--- src/rtl/pattern_scan_ctrl.sv ---
// Purpose : serial pattern matcher; words are shifted MSB first, one bit per clk, into an 8-bit history.
// Latency : match_pulse/match_count update one edge after the completing bit shifts; done follows the last bit by one cycle.
// Backpressure: word_ready is high only in SCAN with no word loaded, so there is one idle cycle between back-to-back words.
//
// Ports:
//   clk, rst                         : clock, asynchronous active-high reset
//   cfg_we, cfg_pattern, cfg_len,
//   cfg_overlap                      : pattern configuration, accepted only in IDLE
//   start, abort                     : frame start (IDLE only) / frame abort (SCAN or DONE)
//   word_valid, word_data, word_last,
//   word_ready                       : valid/ready word input, word_last marks the frame's final word
//   busy, match_pulse, match_count,
//   done                             : status and results
module pattern_scan_ctrl #(
  parameter int WORD_W = 16,
  parameter int CNT_W  = 8
) (
  input  logic              clk,
  input  logic              rst,
  input  logic              cfg_we,
  input  logic [7:0]        cfg_pattern,
  input  logic [2:0]        cfg_len,
  input  logic              cfg_overlap,
  input  logic              start,
  input  logic              abort,
  input  logic              word_valid,
  input  logic [WORD_W-1:0] word_data,
  input  logic              word_last,
  output logic              word_ready,
  output logic              busy,
  output logic              match_pulse,
  output logic [CNT_W-1:0]  match_count,
  output logic              done
);

  localparam int BR_W = $clog2(WORD_W + 1);
  localparam logic [CNT_W-1:0] CNT_MAX = '1;

  typedef enum logic [1:0] {
    IDLE = 2'd0,
    SCAN = 2'd1,
    DONE = 2'd2
  } state_t;

  state_t            state;
  logic [7:0]        pat_q;
  logic [2:0]        len_q;
  logic              ovl_q;
  logic [7:0]        hist;
  logic [3:0]        fill;
  logic [WORD_W-1:0] shreg;
  logic [BR_W-1:0]   bits_rem;
  // Set when the loaded word is the frame's last one; holds word_ready low
  // until the frame closes so no word from the next frame sneaks in.
  logic              last_q;

  logic [7:0]        hist_nxt;
  logic [3:0]        fill_nxt;
  logic [3:0]        len_p1;
  logic [7:0]        len_mask;
  logic              hit;

  always_comb begin
    hist_nxt = {hist[6:0], shreg[WORD_W-1]};
    fill_nxt = (fill == 4'd8) ? 4'd8 : fill + 4'd1;
    len_p1   = {1'b0, len_q} + 4'd1;
    len_mask = 8'hFF >> (3'd7 - len_q);
    // Require enough fresh bits so a non-overlap restart cannot reuse old ones.
    hit      = (fill_nxt >= len_p1) && (((hist_nxt ^ pat_q) & len_mask) == 8'h00);
  end

  assign word_ready = (state == SCAN) && (bits_rem == '0) && !last_q;
  assign busy       = (state != IDLE);
  assign done       = (state == DONE);

  always_ff @(posedge clk or posedge rst) begin
    if (rst) begin
      state       <= IDLE;
      pat_q       <= 8'h00;
      len_q       <= 3'd0;
      ovl_q       <= 1'b0;
      hist        <= 8'h00;
      fill        <= 4'd0;
      shreg       <= '0;
      bits_rem    <= '0;
      last_q      <= 1'b0;
      match_pulse <= 1'b0;
      match_count <= '0;
    end else begin
      match_pulse <= 1'b0;
      case (state)
        IDLE: begin
          if (cfg_we) begin
            pat_q <= cfg_pattern;
            len_q <= cfg_len;
            ovl_q <= cfg_overlap;
          end
          if (start) begin
            state       <= SCAN;
            match_count <= '0;
            hist        <= 8'h00;
            fill        <= 4'd0;
            bits_rem    <= '0;
            last_q      <= 1'b0;
          end
        end
        SCAN: begin
          if (abort) begin
            state    <= IDLE;
            bits_rem <= '0;
            last_q   <= 1'b0;
          end else if (bits_rem != '0) begin
            shreg    <= shreg << 1;
            bits_rem <= bits_rem - BR_W'(1);
            hist     <= hist_nxt;
            fill     <= (hit && !ovl_q) ? 4'd0 : fill_nxt;
            if (hit) begin
              match_pulse <= 1'b1;
              if (match_count != CNT_MAX) begin
                match_count <= match_count + CNT_W'(1);
              end
            end
          end else if (last_q) begin
            state  <= DONE;
            last_q <= 1'b0;
          end else if (word_valid) begin
            shreg    <= word_data;
            bits_rem <= BR_W'(WORD_W);
            last_q   <= word_last;
          end
        end
        DONE: begin
          // Abort here lands in IDLE as well; done is visible only this cycle.
          state <= IDLE;
        end
        default: begin
          state <= IDLE;
        end
      endcase
    end
  end

endmodule

--- config.mk ---
export PLATFORM = ihp-sg13g2
export DESIGN_NAME = pattern_scan_ctrl
export DESIGN_NICKNAME = d
export VERILOG_FILES = /design/src/rtl/pattern_scan_ctrl.sv
export SDC_FILE = /design/constraint.sdc
export NUM_CORES = 1
export LEC_CHECK = 0
export ABC_AREA = 0
export BUFFER_PORTS_ARGS = -buffer_cell sg13g2_buf_4
export CAP_MARGIN = 20
export CORE_AREA = 20 20 118 121
export CTS_CLUSTER_DIAMETER = 150
export CTS_CLUSTER_SIZE = 4
export DETAILED_ROUTE_END_ITERATION = 16
export DIE_AREA = 0 0 138 141
export PLACE_DENSITY = 0.84
export RECOVER_POWER = 50
export REMOVE_ABC_BUFFERS = 1
export SYNTH_ARGS = -nofsm -noshare
export SYNTH_HDL_FRONTEND = slang
export SYNTH_SLANG_ARGS = --single-unit
--- constraint.sdc ---
create_clock -name clk -period 1.8 [get_ports clk]
set_clock_uncertainty 0.15 [all_clocks]
set_input_delay 0.09 -clock clk [delete_from_list [all_inputs] [get_ports clk]]
set_output_delay 0.09 -clock clk [all_outputs]
set_load 0.1 [all_outputs]
# Yosys cells after proc, flatten, opt, wreduce, memory -nomap -nowiden
# Cells that the tools add are included.
[totals]
reg_bits = 56
elab_cells = 94
out_inout_bits = 12
[op_classes]
n_mux = 39
reduce_logical = 20
n_shift = 1
bitwise = 3
n_addsub = 5
eq_ne = 14
magnitude_cmp = 1
[ops]
columns = ["operator", "n"]
rows = [
  ["16-bit two-way mux", 3],
  ["8-bit two-way mux", 5],
  ["5-bit two-way mux", 5],
  ["4-bit two-way mux", 5],
  ["8-bit case mux with 2 select lines", 1],
  ["7-bit two-way mux", 2],
  ["7-bit case mux with 2 select lines", 1],
  ["4-bit AND reduction", 3],
  ["5-bit case mux with 2 select lines", 1],
  ["1-bit two-way mux", 9],
  ["8-bit by 1-bit adder with 8-bit output, second input constant", 1],
  ["8-bit bitwise AND", 1],
  ["8-bit zero test", 1],
  ["2-bit two-way mux", 4],
  ["4-bit by 3-bit != test with 1-bit output, second input constant", 2],
  ["8-bit != test, second input constant", 1],
  ["4-bit case mux with 2 select lines", 1],
  ["8-bit by 3-bit >> shifter with 8-bit output, first input constant", 1],
  ["8-bit XOR", 1],
  ["2-bit by 1-bit != test with 1-bit output, second input constant", 3],
  ["2-bit != test, second input constant", 3],
  ["3-bit != test, second input constant", 2],
  ["3-bit AND reduction", 2],
  ["6-bit AND reduction", 1],
  ["other kinds (18)", 24],
]

# Logic depth before layout (Yosys ltp)
# Gate-level depths: netlist (run 1).
[depth]
word_depth = 10
ltp_mapped = 10

# Worst setup path after synthesis (run 1)
# OpenSTA, ideal clock, no wires.
[synth_timing]
path_type = "reg2out"
startpoint = "register bits_rem[0]"
endpoint = "output port word_ready"
path_stages_with_launch = 5
t_arrival_ns = 1.560
t_required_ns = 1.560
n_path_buf = 1
slack_ns = 0.000
cell_sequence = "dfrbpq_1 > or3_2 > buf_8 > or3_1 > nor3_1"
[synth_via]
elab_chain_cells = 3
[synth_rtl]
columns = ["item", "line", "source"]
rows = [
  ["from (decl)", "52", "logic [BR_W-1:0] bits_rem;"],
  ["from (signal assigned)", "114", "bits_rem <= bits_rem - BR_W'(1);"],
  ["from (signal assigned)", "128", "bits_rem <= BR_W'(WORD_W);"],
  ["5-bit zero test", "72", "assign word_ready = (state == SCAN) && (bits_rem == '0) && !last_q;"],
  ["1-bit logical AND (2 in series)", "72", ""],
  ["to (decl)", "29", "output logic word_ready,"],
]
# No other way between the ends.

# Final worst setup path (run 1)
[layout_timing]
startpoint = "register bits_rem[0]"
endpoint = "register hist[3]"
[layout_via]
elab_chain_cells = 3
[layout_rtl]
columns = ["item", "line", "source"]
rows = [
  ["5-bit nonzero test", "112", "end else if (bits_rem != '0) begin"],
  ["2-bit by 1-bit != test with 1-bit output (no line)", "-", ""],
  ["4-bit AND reduction (no line)", "-", ""],
  ["to (signal assigned)", "115", "hist <= hist_nxt;"],
  ["to (decl)", "49", "logic [7:0] hist;"],
]
# No other way between the ends.
# A chain may end at the register's enable or synchronous reset.

==> results.toml, run 1 <==
[global_routing]
track_usage = 0.0695
grt_max_degree = 9
grt_pass1_vias = 2412
grt_pass1_wl_um = 15100
globalRoute.totalOverflow = 0
antenna_found_initial = 0

[synthesis]
yosys.area.top_type = "dfrbpq_1"
yosysSeqAreaShare = 0.519
netlist_area_mm2 = 0.00529
yosysUniqueCellTypes = 32
synth_area_per_cell_um2 = 18.6
synthCells = 285
ys_warn_count = 1
synth_area_leaders = "dfrbpq_1 (52%), mux2_1 (15%), o21ai_1 (5.3%)"
synth-seq-cells = 56
synth_top_area_share = 0.519

[final_layout]
area_growth_pct = 24.1
stdcell_area_mm2 = 0.00656
antenna_cells = 0
fin_util = 0.685
drive_gt1_frac = 0.124
fillers = 439
instances_no_fill = 386
num-nets-final = 423

[timing]
min_period_over_period = 0.886
fin_hold_ws_ns = 0.0111
rsz0062_at_grt = "no"
worstMarginPinSlew_ns = 0.433
hold_viol = 0
drv_fanout = 0
maxSlewHeadroom = 0.827
fin_setup_tns_ns = 0
drv_slew = 0
finalSetupViolCount = 0
clock.fmax_ghz = 0.627
finalCriticalPeriod_ns = 1.59

[job]
cap_violations = 0

[floorplan]
core-area_mm2 = 0.00958
chipWidth_um = 138
io_pins = 47
die_h_um = 141
initial_core_util = 0.552
rows = 26
design.die.area_mm2 = 0.0195
taps = 0

[detailed_routing]
drt-metal2-wl_um = 5350
vias = 2361
drt_iter0_drc = 135
metal3_length_um = 4070
highest_layer = "Metal5"
wl_um = 9560
avgViaCountPerCell = 6.12
drt_pre_antenna_iters = 4
wire_per_inst_um = 24.8
postRouteAntennaNets = 0
drc = 0
metal4_length_um = 139

[clocking]
cts_sinks = 56
cts_setup_buffers = 0
clk_pin_slew_ns = 0.05
cts_made_buffers = 9
clock_path_buffers = 2
postCtsHoldBufs = 29
cts_tree = "built"
clk_latency_ns = 0.24
cts_resized = 0
cts_max_level = 3
clock-root-buffer = "buf_4"

[hold_path]
hold_path_class = "in2reg"

[worst_setup_path]
path_max_fanout = 8
cpPeakStageDelay_ns = 0.24
start_kind = "register"
crit_chain = "or3_2 -> nor3_2 -> a21o_1 -> buf_1 -> buf_1 -> nand2_1 -> o21ai_1"
crit_arrival_ns = 1.56
cp_top_family = "simple AND/OR/NAND/NOR gates"
cp-end-kind = "register"
cp_slowest_cell = "or3_2"
crit_top_cell = "buf_1"
critPathKind = "reg2reg"
cp.buffers_inverters = 2
required_ns = 1.76

[place]
placed_cell_area_mm2 = 0.00599
hpwlAfterDp_um = 6850
routabilityCongestion = 0.520
io_buffer_count = 46
placed_cells = 345

[power]
power.density_mw_per_mm2 = 666
ir_drop_mv = 4.42
leakagePower_nw = 238

[run_status]
status = "completed"
==> metal layers <==
metal | track usage | up-vias
Metal5 | 0 | -
Metal4 | 0 | 2
Metal3 | 0.0996 | 37
Metal2 | 0.191 | 1084
Metal1 | - | 1238
==> where the power goes <==
| part | switching (W) | internal [W] | total [W] |
|---|---|---|---|
| registers | 0.000206 | 0.00222 | 0.00242 |
| logic | 0.000720 | 0.000795 | 0.00152 |
| clock network | 0.000251 | 0.000184 | 0.000435 |
| total | 0.00118 | 0.00320 | 0.00437 |
==> state kept, by name (all words and copies together) (netlist names), 2 cells and up <==
| name | count |
|---|---|
| match_count | 8 |
| hist | 7 |
| len_q | 3 |
| state | 2 |
| shreg | 16 |
| pat_q | 8 |
| fill | 4 |
| bits_rem | 5 |
==> cell type report <==
type | instances | area, um^2 | area share
Timing Repair Buffer | 105 | 1310 | 0.199
Multi-Input combinational cell | 205 | 2320 | 0.354
Clock buffer | 9 | 131 | 0.0199
Sequential cell | 56 | 2740 | 0.418
Inverter | 11 | 59.9 | 0.00912
==> cells in the final DEF, fill, tap and decap left out, types with 4 or more instances in the layout <==
cell	n
mux2_1	43
inv_1	11
and2_1	4
a21oi_1	11
buf_4	43
nand2b_1	9
o21ai_1	31
dlygate4sd3_1	32
nor2b_1	5
nor2_1	12
nand2_1	32
buf_1	37
nor3_1	8
xor2_1	7
dfrbpq_1	56
a21o_1	10
nand3_1	11
==> cell usage after synthesis <==
cell type	number
dfrbpq_1	56
or3_2	1
nor3_1	8
a21oi_1	11
nor3_2	1
and3_1	1
or2_1	2
nor4_1	3
nor2b_1	5
and4_1	1
xor2_1	7
or3_1	1
buf_8	3
nand2_2	1
nand3_1	11
nand2b_1	9
o21ai_1	31
nor2_1	12
buf_2	3
nand2_1	32
a21o_1	10
xnor2_1	1
a22oi_1	3
buf_4	2
buf_1	5
nand3b_1	3
nand4_1	2
or4_1	1
mux2_1	43
and2_1	4
nor4_2	1
inv_1	11
==> path summary, 6_finish.rpt <==
path                              start     endpoint  slack [ns]  depth (start not counted)
min reg2reg                 bits_rem[2]  bits_rem[2]        0.15                          2
min                        word_data[7]     shreg[7]        0.01                          3
max                         bits_rem[0]      hist[3]        0.21                          7
min in group asynchronous           rst     shreg[1]        0.51                          3
max reg2reg                 bits_rem[0]      hist[3]        0.21                          7
max in group asynchronous           rst     pat_q[1]        0.35                          6
==> logic make-up (layout without fill, tap and decap cells) <==
kind of cell    Yosys count  in the layout  synth area share
compound gates           55             55             0.102
xor+xnor                  8              8            0.0220
buf+inv                  24            125            0.0422
flops                    56             56             0.519
mux                      43             43             0.148
simple gates             99             99             0.167
==> worst reg2reg max path, delay by kind of cell, from the launching register on <==
kind / cells / stage delay [ns]
compound gates: 2 / 0.26
buf+inv: 2 / 0.38
flops: 1 / 0.22
simple gates: 3 / 0.46
==> through the flow <==
| stage | power (W) | worst slack, ns |
|---|---|---|
| final | 0.00437 | 0.205 |
| after global routing | 0.00460 | 0.101 |
| after CTS | 0.00439 | 0.212 |
| after detailed placement | 0.00392 | 0.223 |
| after global placement | 0.00385 | 0.278 |
| after floorplan | 0.00354 | -0.268 |
(Power assumes the default switching activity.)
==> run 2: changes to the inputs <==
- CORE_AREA: 20 20 118 121 -> 20 20 130 133
- DIE_AREA: 0 0 138 141 -> 0 0 150 153
- MAX_ROUTING_LAYER: not set -> Metal4
- PLACE_DENSITY: 0.84 -> 0.69
==> run 2 against run 1 <==
Non-clock buffer count is 2 lower. Core utilization is 14 points lower. Worst setup slack worse by 0.054 ns. Clock-buffer cell count stayed put. Routed wire length is 5.9% lower. Critical path depth stayed put. Sequential share of layout area hardly changed. Sequential power hardly changed. Total power is 0.64% lower. Critical endpoint is now bits_rem[1]. Largest power group unchanged.
==> results.toml, run 2 (synthesized netlist as in run 1, its figures left out) <==
[timing]
clock.fmax_ghz = 0.607
drv_slew = 0
drv_fanout = 0
fin_hold_ws_ns = 0.125
hold_viol = 0
setup_ws_ns = 0.152
worstMarginPinSlew_ns = 0.430
finalSetupViolCount = 0
min_period_over_period = 0.916
maxSlewHeadroom = 0.828
finalCriticalPeriod_ns = 1.65
rsz0062_at_grt = "no"

[clocking]
cts_made_buffers = 9
clock-root-buffer = "buf_4"
cts_max_level = 3
cts_resized = 0
postCtsHoldBufs = 32
clk_pin_slew_ns = 0.05
cts_sinks = 56
cts_tree = "built"
clk_latency_ns = 0.24
cts_setup_buffers = 0
clock_path_buffers = 2

[detailed_routing]
drt_pre_antenna_iters = 7
drc = 0
vias = 2289
wl_um = 9000
wire_per_inst_um = 23.4
drt_iter0_drc = 87
postRouteAntennaNets = 0
avgViaCountPerCell = 5.96

[worst_setup_path]
cp_slowest_cell = "o21ai_1"
cp-end-kind = "register"
rr_endpoint = "bits_rem[1]"
critPathKind = "reg2reg"
path_max_fanout = 6
required_ns = 1.77
crit_top_cell = "a21o_1"
rr_worst_depth = 7
reg2reg_slack_ns = 0.15
cpPeakStageDelay_ns = 0.29
crit_chain = "or3_1 -> nor3_2 -> buf_1 -> nand2_2 -> o21ai_1 -> a21o_1 -> a21o_1"
crit_arrival_ns = 1.62
start_kind = "register"
rr_startpoint = "bits_rem[0]"

[floorplan]
die_h_um = 153
design.die.area_mm2 = 0.0230
core-area_mm2 = 0.0120
chipWidth_um = 150
io_pins = 47
taps = 0
initial_core_util = 0.441
rows = 29

[final_layout]
reg.largest.list = "shreg (16), match_count (8), pat_q (8)"
fillers = 626
seqCellArea_mm2 = 0.00274
num-nets-final = 421
drive_gt1_frac = 0.128
multiInputGateArea_mm2 = 0.00232
antenna_cells = 0
largest_reg_flops = 16
layout_commonest_cell = "dfrbpq_1"
regMostFlops = "shreg"
area_growth_pct = 24.2
instances_no_fill = 384
final_cell_mix = "dfrbpq_1 (56), buf_4 (44), mux2_1 (43)"

[power]
power.density_mw_per_mm2 = 662
total_power_w = 0.00435
leakagePower_nw = 389
ir_drop_mv = 8.08

[place]
io_buffer_count = 46
routabilityCongestion = 0.625
placed_cells = 342
place_ws_ns = 0.190
hpwlAfterDp_um = 6880

[hold_path]
hp-start = "cfg_we"
hold_path_class = "in2reg"
worstHoldEndpoint = "pat_q[4]"
whs_path_depth = 3

[global_routing]
globalRoute.totalOverflow = 0
gr-usage-metal2 = 0.135
gr-usage-metal3 = 0.0899
grt_busiest_layer = "Metal2"
grt_pass1_wl_um = 14400
grt_max_degree = 9
grt_pass1_vias = 2392
use_metal4 = 0
antenna_found_initial = 0
track_usage = 0.0760

[run_status]
status = "completed"

[job]
cap_violations = 0
run 2: changes by cell type in the layout (fill, tap and decap cells not counted), sizes merged:
| cell | before | now |
|---|---|---|
| buf | 81 | 78 |
| dlygate4sd3 | 32 | 33 |
run 2: worst max-delay path: cells and delay by family, from the launching register on:
kind / cells / cell delay, ns
AOI/OAI and AO/OA: 3 / 0.53
and+or+nand+nor: 3 / 0.45
DFF: 1 / 0.22
buffers and inverters: 1 / 0.18
run 2: power breakdown:
part	internal, W	switching [W]	total [W]
Sequential	0.00222	0.000198	0.00241
Combinational	0.000789	0.000705	0.00149
Clock	0.000184	0.000252	0.000437
Total	0.00319	0.00115	0.00435
run 2: cell type report:
type                            instances  share of cell area
Inverter                               11             0.00912
Timing Repair Buffer                  103               0.200
Clock buffer                            9              0.0199
Sequential cell                        56               0.418
Multi-Input combinational cell        205               0.353
run 2: worst max path at each step:
stage | startpoint | endpoint | slack [ns] | cells after the start
floorplan | bits_rem[0] | match_count[2] | -0.27 | 6
global placement | bits_rem[0] | bits_rem[3] | 0.25 | 8
detailed placement | bits_rem[0] | bits_rem[3] | 0.19 | 8
CTS | bits_rem[0] | bits_rem[1] | 0.18 | 7
global route | bits_rem[0] | bits_rem[3] | 0.06 | 8
finish | bits_rem[0] | bits_rem[1] | 0.15 | 7
run 2: routing by layer:
layer   vias up  wire, um  part of all wire
Metal5        -         0                 0
Metal1     1242         -                 -
Metal2     1008      4770              0.53
Metal3       39      4010              0.45
Metal4        0       217             0.024
run 2: through the flow:
step | TNS [ns] | instance area, um^2 | util
2_1_floorplan | -1.57 | 5120 | -
3_3_place_gp | 0 | 5980 | 0.498
3_5_place_dp | 0 | 5980 | 0.498
4_1_cts | 0 | 6630 | 0.553
5_1_grt | 0 | 6560 | 0.547
6_report | 0 | 6560 | 0.547
==> run 3: changes to the inputs <==
- BUFFER_PORTS_ARGS: -buffer_cell sg13g2_buf_4 -> -buffer_cell sg13g2_buf_2
==> run 3 against run 2 <==
Worst setup slack got worse by 0.024 ns. Global-route usage fell by 0.097 points. Via count fell by 1.3%. Die area did not move. Non-clock buffer count rose by 2. Sequential share of layout area rose by 1.2 points. Core utilization fell by 1.5 points. Routed wire length rose by 0.34%. Critical path type is now in2reg. Largest power group unchanged. Highest routed layer unchanged.
==> results.toml, run 3 (synthesized netlist as in run 1, its figures left out) <==
[floorplan]
core-area_mm2 = 0.0120
design.die.area_mm2 = 0.0230
die_h_um = 153
initial_core_util = 0.441
taps = 0
rows = 29
io_pins = 47
chipWidth_um = 150

[clocking]
clk_latency_ns = 0.24
cts_made_buffers = 9
clock-root-buffer = "buf_4"
cts_resized = 0
cts_tree = "built"
clock_path_buffers = 2
cts_max_level = 3
cts_sinks = 56
clk_pin_slew_ns = 0.05

[worst_setup_path]
cpPeakStageDelay_ns = 0.36
crit_chain = "dlygate4sd3_1 -> buf_2 -> nand2b_1 -> a21o_1 -> a21o_1 -> nor4_2 -> buf_1 -> a21oi_1 -> nand2b_1"
rr_endpoint = "match_count[3]"
required_ns = 1.78
start_kind = "primary input"
rr_worst_depth = 8
cp-end-kind = "register"
critPathKind = "in2reg"
crit_arrival_ns = 1.65
rr_startpoint = "fill[2]"
reg2reg_slack_ns = 0.13
path_max_fanout = 8
cp_slowest_cell = "dlygate4sd3_1"

[final_layout]
num-nets-final = 423
seqCellArea_mm2 = 0.00274
regMostFlops = "shreg"
multiInputGateArea_mm2 = 0.00232
reg.largest.list = "shreg (16), match_count (8), pat_q (8)"
drive_gt1_frac = 0.142
antenna_cells = 0
final_cell_mix = "dfrbpq_1 (56), mux2_1 (43), buf_2 (42)"
stdcell_area_mm2 = 0.00638
area_growth_pct = 20.7
fillers = 648
layout_commonest_cell = "dfrbpq_1"
largest_reg_flops = 16

[detailed_routing]
drt_iter0_drc = 73
wl_um = 9030
avgViaCountPerCell = 5.85
vias = 2260
drt-metal2-wl_um = 4950
metal4_length_um = 103
drc = 0
drt_pre_antenna_iters = 4
metal3_length_um = 3970
postRouteAntennaNets = 0
wire_per_inst_um = 23.4

[global_routing]
antenna_found_initial = 0
grt_pass1_wl_um = 14100
track_usage = 0.0751
grt_pass1_vias = 2325
globalRoute.totalOverflow = 0
grt_max_degree = 9

[job]
cap_violations = 0

[timing]
fin_setup_tns_ns = 0
fin_hold_ws_ns = 0.0217
clock.fmax_ghz = 0.598
drv_slew = 0
finalSetupViolCount = 0
min_period_over_period = 0.929
hold_viol = 0
drv_fanout = 0
rsz0062_at_grt = "no"
worstMarginPinSlew_ns = 0.423
finalCriticalPeriod_ns = 1.67
maxSlewHeadroom = 0.831

[place]
hpwlAfterDp_um = 6770
placed_cell_area_mm2 = 0.00574
routabilityCongestion = 0.629
io_buffer_count = 46

[power]
ir_drop_mv = 8.55
power.density_mw_per_mm2 = 681
leakagePower_nw = 393

[hold_path]
hold_path_class = "in2async"

[run_status]
status = "completed"
## run 3: cell types whose count changed in the layout (fill, tap and decap cells not counted), sizes merged
| cell | previous run | this run |
|---|---|---|
| buf | 78 | 82 |
| dlygate4sd2 | 1 | 0 |
| dlygate4sd3 | 33 | 32 |
## run 3: final cells by class
class,count,share of cell area
repair buffers,105,0.177
multi-input cells,205,0.364
inverters,11,0.00938
flip-flops and latches,56,0.430
clock buffers,9,0.0205
## run 3: critical path: cells and delay by family
kind / cells / cell delay, ns
buffers and inverters: 3 / 0.64
and+or+nand+nor: 3 / 0.52
AOI/OAI and AO/OA: 3 / 0.40
## run 3: how the worst max path moves through the flow
stage               depth (start not counted)        start        endpoint
finish                                      9        abort  match_count[3]
floorplan                                   6  bits_rem[0]  match_count[2]
global route                                8      fill[2]  match_count[3]
detailed placement                          8      fill[2]  match_count[3]
global placement                            9     len_q[1]  match_count[4]
CTS                                         8      fill[2]  match_count[3]
## run 3: per-layer routing
layer | vias to the layer above | share of wire | GRT usage
Metal1 | 1239 | - | -
Metal2 | 999 | 0.55 | 0.138
Metal3 | 22 | 0.44 | 0.0847
Metal4 | 0 | 0.011 | 0
Metal5 | - | 0 | -
## run 3: stage by stage
step                      std cells  worst slack [ns]  power (W)   util
after floorplan                 272            -0.268    0.00354      -
after detailed placement        345             0.138    0.00389  0.479
after CTS                       386             0.143    0.00437  0.533
after global placement          345             0.185    0.00385  0.479
after global routing            386            0.0120    0.00455  0.532
final                           386             0.127    0.00434  0.532
## run 3: report_power, final
part	internal, W	switching (W)	total (W)
sequential	0.00222	0.000194	0.00241
combinational	0.000775	0.000713	0.00149
clock	0.000185	0.000262	0.000447
## run 3: repair_timing
action | 4_1_cts | 5_1_grt
endpoints found under the hold margin | 34 | 0
hold buffers | 32 | 0
setup buffers | 0 | 0
setup endpoints to repair | 0 | 1
